File: src/rtl/tdc_pkg.sv
// tdc_pkg: shared FSM states, result-word field offsets and width helper for the TDC capture block
package tdc_pkg;
    typedef enum logic [1:0] {IDLE, ARMED, ENCODE, DONE} state_t;
    localparam int VALID_BIT = 31;
    localparam int COARSE_LSB = 8;
    localparam int FINE_LSB = 0;
    function automatic int clog2_min1(input int n);
        return n > 1 ? $clog2(n) : 1;
    endfunction
endpackage

File: src/rtl/tdc_therm_encoder.sv
// tdc_therm_encoder: bubble-tolerant thermometer-to-binary fine code (ones count)
module tdc_therm_encoder #(
    parameter int N_DELAY = 32,
    parameter int FW = 6
) (
    input  logic [N_DELAY-1:0] taps,
    output logic [FW-1:0]      fine
);
    always_comb begin
        fine = '0;
        for (int i = 0; i < N_DELAY; i++) fine = fine + FW'(taps[i]);
    end
endmodule

File: src/rtl/tdc_multi_capture.sv
// tdc_multi_capture: multi-channel TDC arm/capture/encode controller with byte-wide result readout
module tdc_multi_capture import tdc_pkg::*; #(
    parameter int N_CH = 4,
    parameter int N_DELAY = 32,
    parameter int COARSE_W = 16,
    parameter int TIMEOUT = 255
) (
    input  logic                         clk,
    input  logic                         rst_n,
    input  logic                         arm,
    input  logic [N_CH-1:0]              hit_in,
    input  logic [N_CH*N_DELAY-1:0]      therm_in,
    input  logic [clog2_min1(N_CH)-1:0]  rd_ch,
    input  logic [1:0]                   rd_byte,
    output logic [7:0]                   data_out,
    output logic                         busy,
    output logic                         done,
    output logic                         timeout
);
    localparam int CW = clog2_min1(N_CH);
    localparam int FW = $clog2(N_DELAY + 1);

    state_t state, state_nx;
    logic [N_CH-1:0] hit_s1, hit_s2, hit_s3, valid, cap;
    logic [COARSE_W-1:0] coarse;
    logic [COARSE_W-1:0] coarse_q [N_CH];
    logic [FW-1:0] fine_c [N_CH];
    logic [FW-1:0] fine_q [N_CH];
    logic [31:0] words [N_CH];
    logic [CW-1:0] idx;
    logic start, at_limit;

    assign cap = (state == ARMED) ? (hit_s2 & ~hit_s3 & ~valid) : '0;
    assign start = arm && (state == IDLE || state == DONE);
    assign at_limit = coarse == COARSE_W'(TIMEOUT);
    assign busy = state == ARMED || state == ENCODE;
    assign done = state == DONE;
    assign data_out = int'(rd_ch) < N_CH ? words[rd_ch][{rd_byte, 3'b000} +: 8] : 8'h00;

    // the fine code is taken at capture time, so only the encoded count is stored per channel
    genvar c;
    generate
        for (c = 0; c < N_CH; c++) begin : g_enc
            tdc_therm_encoder #(.N_DELAY(N_DELAY), .FW(FW)) u_enc (
                .taps(therm_in[c*N_DELAY +: N_DELAY]),
                .fine(fine_c[c])
            );
        end
    endgenerate

    always_comb begin
        state_nx = state;
        unique case (state)
            IDLE, DONE: state_nx = arm ? ARMED : state;
            ARMED:      state_nx = (&valid || at_limit) ? ENCODE : ARMED;
            ENCODE:     state_nx = idx == CW'(N_CH - 1) ? DONE : ENCODE;
            default:    state_nx = IDLE;
        endcase
    end

    always_ff @(posedge clk or posedge rst_n) begin
        if (rst_n) begin
            state <= IDLE;
            {hit_s1, hit_s2, hit_s3, valid} <= '0;
            coarse <= '0;
            timeout <= 1'b0;
            idx <= '0;
            for (int i = 0; i < N_CH; i++) begin
                coarse_q[i] <= '0;
                fine_q[i] <= '0;
                words[i] <= '0;
            end
        end else begin
            state <= state_nx;
            hit_s1 <= hit_in;
            hit_s2 <= hit_s1;
            hit_s3 <= hit_s2;
            if (start) begin
                coarse <= '0;
                valid <= '0;
                timeout <= 1'b0;
                idx <= '0;
                for (int i = 0; i < N_CH; i++) begin
                    coarse_q[i] <= '0;
                    fine_q[i] <= '0;
                    words[i] <= '0;
                end
            end else if (state == ARMED) begin
                coarse <= at_limit ? coarse : coarse + 1'b1;
                valid <= valid | cap;
                if (at_limit) timeout <= 1'b1;
                for (int i = 0; i < N_CH; i++) begin
                    if (cap[i]) begin
                        coarse_q[i] <= coarse;
                        fine_q[i] <= fine_c[i];
                    end
                end
            end else if (state == ENCODE) begin
                words[idx] <= valid[idx] ? ((32'(1) << VALID_BIT) | (32'(coarse_q[idx]) << COARSE_LSB)
                                            | (32'(fine_q[idx]) << FINE_LSB)) : '0;
                idx <= idx + 1'b1;
            end
        end
    end
endmodule

File: config.mk
export PLATFORM = ihp-sg13g2
export DESIGN_NAME = tdc_multi_capture
export DESIGN_NICKNAME = d
export VERILOG_FILES = /design/src/rtl/tdc_pkg.sv /design/src/rtl/tdc_therm_encoder.sv /design/src/rtl/tdc_multi_capture.sv
export SDC_FILE = /design/constraint.sdc
export NUM_CORES = 1
export LEC_CHECK = 0
export BUFFER_PORTS_ARGS = -buffer_cell sg13g2_buf_4
export CAP_MARGIN = 20
export CORE_UTILIZATION = 55
export CTS_BUF_LIST = sg13g2_buf_8 sg13g2_buf_16
export CTS_CLUSTER_DIAMETER = 80
export DETAILED_ROUTE_END_ITERATION = 12
export GPL_TIMING_DRIVEN = 0
export HOLD_SLACK_MARGIN = 0.02
export PLACE_DENSITY = 0.9
export SLEW_MARGIN = 20
export SYNTH_ARGS = -nofsm -noshare
export SYNTH_HDL_FRONTEND = slang
export SYNTH_SLANG_ARGS = --single-unit
File: constraint.sdc
create_clock -name clk -period 4.1 [get_ports clk]
set_clock_uncertainty 0.15 [all_clocks]
set_input_delay 0.41 -clock clk [delete_from_list [all_inputs] [get_ports clk]]
set_output_delay 0.41 -clock clk [all_outputs]
set_load 0.02 [all_outputs]
==> reports/qor.txt, run 1 <==
power density cells: 283 nW/um2
run status: completed
Slew @ Worst Pin: 508 ps
Max FO, Critical Path: 8
Synth Instances: 1787
H-tree Lvls: 2
DRC violations left: 0
Core Area: 48600 um2
Sum Neg Setup Slack: 0 ps
final setup fails: 0
Synth Flop Type: dfrbpq_1
die area: 66100 um2
part of the cycle the worst path needs: 0.782
RSZ-0062 raised after global routing: false
most frequent CP cell: xnor2_1
mean post-synth cell area: 15.2 um2
pre-CTS setup slack: 659 ps
min cycle time layout: 3210 ps
LEAKAGE: 1340 nW
first-pass GRT wire length: 90300 um
Cell Area, Placed: 29200 um2
initial detailed-routing violation count: 1088
post-DR wirelength/cell: 28.5 um
WL final: 57600 um
number of synthesized register bits: 217
Final Non-Filler Cells: 2019
Peak VDD IR: 6510 uV
CP Launch Type: input port
Design Area, Final: 30700 um2
DRT Pass-1 Iters: 5
Final HPWL DP: 45100 um
Layout fillers: 2331
post-CTS setup buffer count: 0
top-area cell type share of the netlist area: 0.392
Synthesized Nets: 1926
Peak Freq: 312 MHz
post-synth top area cell: dfrbpq_1
GRT Overall Usage: 0.113
Die Height: 257 um
FP Rows: 58
Hold Buf Count CTS: 0
Critical Path RT: 4100 ps
commonest non-fill, non-tap cells in the layout: buf_1, dfrbpq_1, inv_1
num tapcells: 0
number of buffers added on ports: 90
post-CTS sizing: 0
worst path cell trace: buf_4, buf_1, xnor2_1, xnor2_1, buf_2, nand2_1, a221oi_1, nand4_1, xor2_1, xnor2_1, xnor2_1, a221oi_1, nor4_1, nor2_1, o21ai_1, mux2_1, nor4_1
Max Buffers Root-to-Sink: 3
I/O pin count: 150
clock latency on the worst-skew pair: 300 ps
synth-to-layout area growth: 13.1%
Crit Reg-Reg Startpoint: coarse[0]
Final #Nets: 2158
RePlAce Congestion: 0.576
grt ovf: 0
antenna viol nets, final: 0
vias in the first global route: 13425
via count: 13777
slew margin rel.: 0.797
final max-slew violation count: 0
Cell variety after synth: 34
synth top area cells: dfrbpq_1, xnor2_1, a22oi_1
HP Start: hit_s1[0]
Yosys warnings: 1
most common cell after layout, fill and taps aside: buf_1
antenna cell count: 0
min-delay worst type: register to register
Syn Std Cell Area: 27100 um2
final hold vios: 0
CP peak stage delay: 350 ps
effective utilization at floorplan: 0.558
TritonCTS buffer count: 33
largest net degree at the start of global routing: 9
die width: 257 um
initial antenna violation count: 0
Critical Path Start: therm_in[124]
CTS Sinks: 217
worst setup path class: input port to register
clock-pin slew on the worst setup and hold paths: 30 ps
CTS tree: done
Slowest-stage cell, CP: nor4_1
Placed Cells: 1982
layout cell share with drive strength beyond 1: 0.0832
post-synthesis sequential area ratio: 0.392
Max-Cap Viols: 0
final worst slack: 894 ps
critical path capture point type: register
CP Data Arrival Time: 3210 ps
max-fanout violation count: 0
vias per cell: 6.82
Root Buffer: buf_8
==> cell families (layout without fill, tap and decap cells) <==
group	after synthesis	count (layout)	synth area share
AOI/OAI and AO/OA	418	418	0.160
xor gates and xnor gates	234	234	0.125
buffers and inverters	388	620	0.0968
DFF	217	217	0.392
muxes	58	58	0.0719
and+or+nand+nor	472	472	0.154
==> Yosys cell counts (32+ instances only) <==
master,n
buf_1,143
xor2_1,49
nor2_1,116
a22oi_1,178
and2_1,32
dfrbpq_1,217
xnor2_1,185
o21ai_1,100
nand2_1,116
inv_1,208
a21o_1,36
a21oi_1,85
mux4_1,45
==> sequential cells by signal (all words and copies together), names as in the netlist <==
name,flops
fine_q,24
coarse_q,64
hit_s3,4
state,2
coarse,16
idx,2
hit_s2,4
valid,4
words,92
hit_s1,4
timeout,1
==> power breakdown <==
group          total [mW]  switching (mW)  internal [mW]
sequential           3.24          0.0776           3.16
combinational        3.73            2.15           1.58
clock                1.72           0.610           1.11
total                8.69            2.83           5.85
==> final timing paths <==
check | end | slack (ps) | cells past startpoint
worst max-delay path | fine_q[4] | 890 | 17
worst min-delay path | hit_s2[0] | 40 | 0
worst max register to register | coarse[15] | 1670 | 11
worst min register to register | hit_s2[0] | 40 | 0
max in group asynchronous | coarse[15] | 2650 | 7
min in group asynchronous | hit_s1[1] | 460 | 4
==> layer usage <==
| layer | routed length [um] | global-route usage |
|---|---|---|
| Metal2 | 29800 | 0.295 |
| Metal3 | 23400 | 0.161 |
| Metal4 | 4440 | 0.00995 |
| Metal5 | 0 | 0 |
==> final cells by class <==
| cell class | instances | area, um2 | share of cell area |
|---|---|---|---|
| multi-input combinational | 1182 | 13900 | 0.452 |
| sequential | 217 | 10600 | 0.347 |
| timing repair buffer | 197 | 2100 | 0.0685 |
| buffer | 180 | 1490 | 0.0487 |
| clock buffer | 34 | 1430 | 0.0468 |
| inverter | 208 | 1130 | 0.0370 |
| clock inverter | 1 | 5.44 | 0.000178 |
==> worst max-delay path, delay by kind of cell <==
| family | cells | cell delay [ps] |
|---|---|---|
| simple gates | 5 | 890 |
| xor+xnor | 5 | 800 |
| compound gates | 3 | 530 |
| mux | 1 | 220 |
| buf+inv | 3 | 360 |
==> per-stage QoR <==
step / hold WS (ps) / total power [mW] / util
4_1_cts: 31.0 / 8.64 / 0.630
5_1_grt: 20.1 / 9.12 / 0.631
3_5_place_dp: 35.5 / 6.90 / 0.600
6_report: 41.5 / 8.69 / 0.631
3_3_place_gp: 34.8 / 6.68 / 0.585
2_1_floorplan: 33.6 / 6.09 / -
(Power assumes the default switching activity.)
==> run 2, diff against run 1 <==
==> constraint.sdc (replaced) <==
create_clock -name clk -period 2.75 [get_ports clk]
set_clock_uncertainty 0.15 [all_clocks]
set_input_delay 0.275 -clock clk [delete_from_list [all_inputs] [get_ports clk]]
set_output_delay 0.275 -clock clk [all_outputs]
set_load 0.02 [all_outputs]
==> reports/qor.txt, run 2 (synthesis results as in run 1) <==
H-tree Lvls: 2
antenna viol nets, final: 0
hold_ws: 41.5 ps
largest net degree at the start of global routing: 9
Design Area, Final: 31400 um2
Largest register FFs: 92
pre-CTS setup slack: -556 ps
vias per cell: 6.77
CTS tree: done
commonest non-fill, non-tap cells in the layout: buf_1, dfrbpq_1, inv_1
Max Buffers Root-to-Sink: 3
max-fanout violation count: 0
gr busiest metal: Metal2
most common cell after layout, fill and taps aside: buf_1
LEAKAGE: 1300 nW
final setup fails: 2
initial antenna violation count: 0
effective utilization at floorplan: 0.558
Die Height: 257 um
I/O pin count: 150
first-pass GRT wire length: 90800 um
CP peak stage delay: 270 ps
Max-Cap Viols: 0
Reg area: 10600 um2
DRT Pass-1 Iters: 5
Final HPWL DP: 45100 um
grt ovf: 0
CP delay by family, top: compound AO/OA/AOI/OAI gates
die width: 257 um
final hold vios: 0
initial detailed-routing violation count: 1104
Slew @ Worst Pin: 528 ps
slew margin rel.: 0.789
Core Area: 48600 um2
synth-to-layout area growth: 15.9%
min cycle time layout: 2780 ps
Most flops, register: words
Max FO, Critical Path: 8
worst path cell trace: buf_2, buf_2, xnor2_1, xnor2_1, buf_2, buf_8, xor2_1, mux2_1, a21o_1, a221oi_1, xnor2_1, xnor2_1, buf_1, a21oi_1, nor4_2, buf_2, nand2_1, o21ai_1, a221oi_1, o21ai_1
power density cells: 433 nW/um2
fin util: 0.647
GRT Overall Usage: 0.113
RePlAce Congestion: 0.576
failing checks: negative setup slack
clock-pin slew on the worst setup and hold paths: 30 ps
final worst slack: -27.1 ps
Sum Neg Setup Slack: -44.9 ps
number of buffers added on ports: 90
vias in the first global route: 13510
area occupied by multi-input gates: 14000 um2
Slowest-stage cell, CP: a221oi_1
clock latency on the worst-skew pair: 300 ps
Placed Cells: 1982
part of the cycle the worst path needs: 1.01
die area: 66100 um2
final max-slew violation count: 0
Final Non-Filler Cells: 2084
CP Launch Type: input port
global-route Metal2 utilization: 0.297
Buf/Inv on CP: 6
Cell Area, Placed: 29200 um2
CTS Sinks: 217
Critical Path RT: 2760 ps
critical path capture point type: register
FP Rows: 58
worst setup path class: input port to register
run status: complete, but fails checks
post-DR wirelength/cell: 28.4 um
CP Data Arrival Time: 2790 ps
Peak Freq: 360 MHz
Peak VDD IR: 9710 uV
DRC violations left: 0
Metal3 Usage GRT: 0.161
WL final: 59300 um
Tot Pwr: 13.6 mW
TritonCTS buffer count: 33
via count: 14104
num tapcells: 0
Top Registers: words: 92 flops, coarse_q: 64 flops, fine_q: 24 flops
layout cell share with drive strength beyond 1: 0.0988
Final #Nets: 2223
Layout fillers: 2288
antenna cell count: 0
grt Metal4 use: 0.00995
min-delay worst type: register to register
Root Buffer: buf_8
run 2: changes by cell type in the layout (fill, tap and decap cells not counted), sizes merged:
cell	delta
buf	+63
dlygate4sd3	+2
run 2: final cells by class:
cell class / count / area share
multi-input cells: 1182 / 0.445
flip-flops and latches: 217 / 0.338
repair buffers: 265 / 0.0869
plain buffers: 177 / 0.0485
clock buffers: 34 / 0.0456
inverters: 208 / 0.0361
clock inverters: 1 / 0.000173
run 2: routing by layer:
metal	wire, um	part of all wire
Metal2	30700	0.52
Metal3	23900	0.40
Metal4	4640	0.078
Metal5	27	0.00046
run 2: timing repair:
item                                    CTS  global route
endpoints found under the setup margin   12            18
resized for setup                         7            41
cloned                                    0             0
pin swaps                                18            52
hold buffers                              4             0
setup buffers                            24            42
endpoints found under the hold margin     4             0
run 2: path summary, 6_finish.rpt:
path,startpoint,end,slack (ps),cells past startpoint
worst max-delay path,therm_in[25],fine_q[22],-30,20
worst min-delay path,hit_s1[0],hit_s2[0],40,0
worst max register to register,coarse[0],coarse[15],330,11
worst min register to register,hit_s1[0],hit_s2[0],40,0
max in group asynchronous,rst_n,coarse[15],1420,7
min in group asynchronous,rst_n,hit_s1[2],340,4
run 2: power breakdown:
| group | switching, mW | total (mW) | internal, mW |
|---|---|---|---|
| clock | 0.908 | 2.57 | 1.66 |
| combinational | 3.46 | 6.22 | 2.77 |
| sequential | 0.114 | 4.83 | 4.71 |
==> run 3, diff against run 2 <==
--- a/config.mk
+++ b/config.mk
@@ -6,13 +6,13 @@
 export NUM_CORES = 1
 export LEC_CHECK = 0
 export BUFFER_PORTS_ARGS = -buffer_cell sg13g2_buf_4
-export CAP_MARGIN = 20
+export CORE_MARGIN = 25
 export CORE_UTILIZATION = 55
 export CTS_BUF_LIST = sg13g2_buf_8 sg13g2_buf_16
 export CTS_CLUSTER_DIAMETER = 80
 export DETAILED_ROUTE_END_ITERATION = 12
 export GPL_TIMING_DRIVEN = 0
-export HOLD_SLACK_MARGIN = 0.02
+export HOLD_SLACK_MARGIN = 0.08
 export PLACE_DENSITY = 0.9
 export SLEW_MARGIN = 20
 export SYNTH_ARGS = -nofsm -noshare
==> reports/qor.txt, run 3 (synthesis results as in run 1) <==
run status: completed
power density cells: 432 nW/um2
Max Buffers Root-to-Sink: 3
Sum Neg Setup Slack: 0 ps
Cell Area, Placed: 29200 um2
post-DR wirelength/cell: 29.0 um
DRT Pass-1 Iters: 5
Top Registers: words: 92 flops, coarse_q: 64 flops, fine_q: 24 flops
clock latency on the worst-skew pair: 300 ps
Clk network pwr share: 0.188
DRC violations left: 0
hold depth: 3
Critical Path RT: 2770 ps
largest net degree at the start of global routing: 9
WL final: 60900 um
effective utilization at floorplan: 0.559
min-delay worst type: input port to register
die area: 74000 um2
GRT Overall Usage: 0.105
slew margin rel.: 0.786
worst setup path class: input port to register
clock-pin slew on the worst setup and hold paths: 30 ps
max-fanout violation count: 0
Peak Freq: 378 MHz
P_int: 9.21 mW
Max FO, Critical Path: 8
Most flops, register: words
Final HPWL DP: 46500 um
Placed Cells: 1982
grt ovf: 0
initial antenna violation count: 0
Crit Reg-Reg Startpoint: coarse[2]
initial detailed-routing violation count: 1328
final setup fails: 0
most common cell after layout, fill and taps aside: buf_1
critical path capture point type: register
Sw Ratio: 0.325
LEAKAGE: 1290 nW
Seq pwr share: 0.354
register-to-register setup slack: 340 ps
min cycle time layout: 2640 ps
Slew @ Worst Pin: 538 ps
Die Height: 272 um
H-tree Lvls: 2
HP Start: arm
layout cell share with drive strength beyond 1: 0.101
RSZ-0062 raised after global routing: true
via count: 14229
final max-slew violation count: 0
vias in the first global route: 13541
Combinational Power Share: 0.458
commonest non-fill, non-tap cells in the layout: buf_1, dfrbpq_1, inv_1
num tapcells: 0
part of the cycle the worst path needs: 0.962
first-pass GRT wire length: 93000 um
I/O pin count: 150
final hold vios: 0
Design Area, Final: 31600 um2
hold path endpoint: state[1]
reg2reg path depth: 11
Root Buffer: buf_8
number of buffers added on ports: 90
CTS tree: done
Peak VDD IR: 9680 uV
synth-to-layout area growth: 16.5%
fin util: 0.651
Final #Nets: 2238
antenna cell count: 0
FF-to-FF End: coarse[15]
Switch Pwr: 4.44 mW
Max-Cap Viols: 0
Core Area: 48500 um2
RePlAce Congestion: 0.580
CTS Sinks: 217
Tot Pwr: 13.7 mW
CP Data Arrival Time: 2670 ps
CP Launch Type: input port
TritonCTS buffer count: 33
FP Rows: 58
Final Non-Filler Cells: 2099
antenna viol nets, final: 0
vias per cell: 6.78
Largest register FFs: 92
die width: 272 um
-- run 3: worst max path at each step --
| stage | startpoint | slack [ps] | endpoint |
|---|---|---|---|
| floorplan | therm_in[56] | 40 | fine_q[16] |
| global placement | rst_n | -440 | fine_q[20] |
| detailed placement | therm_in[124] | -630 | fine_q[4] |
| CTS | therm_in[18] | 1 | fine_q[22] |
| global route | therm_in[96] | -50 | fine_q[3] |
| finish | therm_in[26] | 110 | fine_q[21] |
-- run 3: layer usage --
metal	wire length [um]	up-vias	global-route usage
Metal1	-	6911	-
Metal2	31700	6599	0.275
Metal3	24500	712	0.151
Metal4	4640	7	0.00803
Metal5	45	-	0
-- run 3: power by group through the flow --
stage | clock (mW) | sequential, mW | combinational (mW)
3_5_place_dp | 0 | 4.86 | 5.45
2_1_floorplan | 0 | 4.83 | 4.24
5_1_grt | 2.66 | 4.85 | 6.85
3_3_place_gp | 0 | 4.87 | 5.11
4_1_cts | 2.55 | 4.83 | 5.73
6_report | 2.57 | 4.84 | 6.25
-- run 3: worst max-delay path, stage by stage --
cell	delay [ps]
buf_2	60
buf_4	110
xnor2_1	100
xnor2_1	120
buf_2	100
buf_2	110
nor3_1	70
nor4_2	140
nand4_1	160
xnor2_1	150
xnor2_1	150
xnor2_1	200
buf_1	120
a221oi_1	50
nor4_2	270
nand2b_2	170
o21ai_1	100
xnor2_1	120
o21ai_1	90
-- run 3: per-stage QoR --
| step | worst slack (ps) | hold slack (ps) |
|---|---|---|
| 3_5_place_dp | -631 | 34.2 |
| 4_1_cts | 1.10 | 92.3 |
| 6_report | 105 | 105 |
| 5_1_grt | -49.4 | 91.2 |
| 3_3_place_gp | -441 | 34.9 |
| 2_1_floorplan | 42.0 | 33.6 |
-- run 3: repair_timing --
item	in CTS	in global routing
pin swaps	18	51
resized for setup	8	39
endpoints found under the hold margin	12	0
hold buffers	12	0
setup buffers	16	57
endpoints found under the setup margin	11	16
-- run 3: final cells by class --
type,instances,area (um2)
Timing Repair Buffer,280,2910
Buffer,177,1480
Clock inverter,1,5.44
Sequential cell,217,10600
Multi-Input combinational cell,1182,14000
Clock buffer,34,1430
Fill cell,2267,16900
Inverter,208,1130
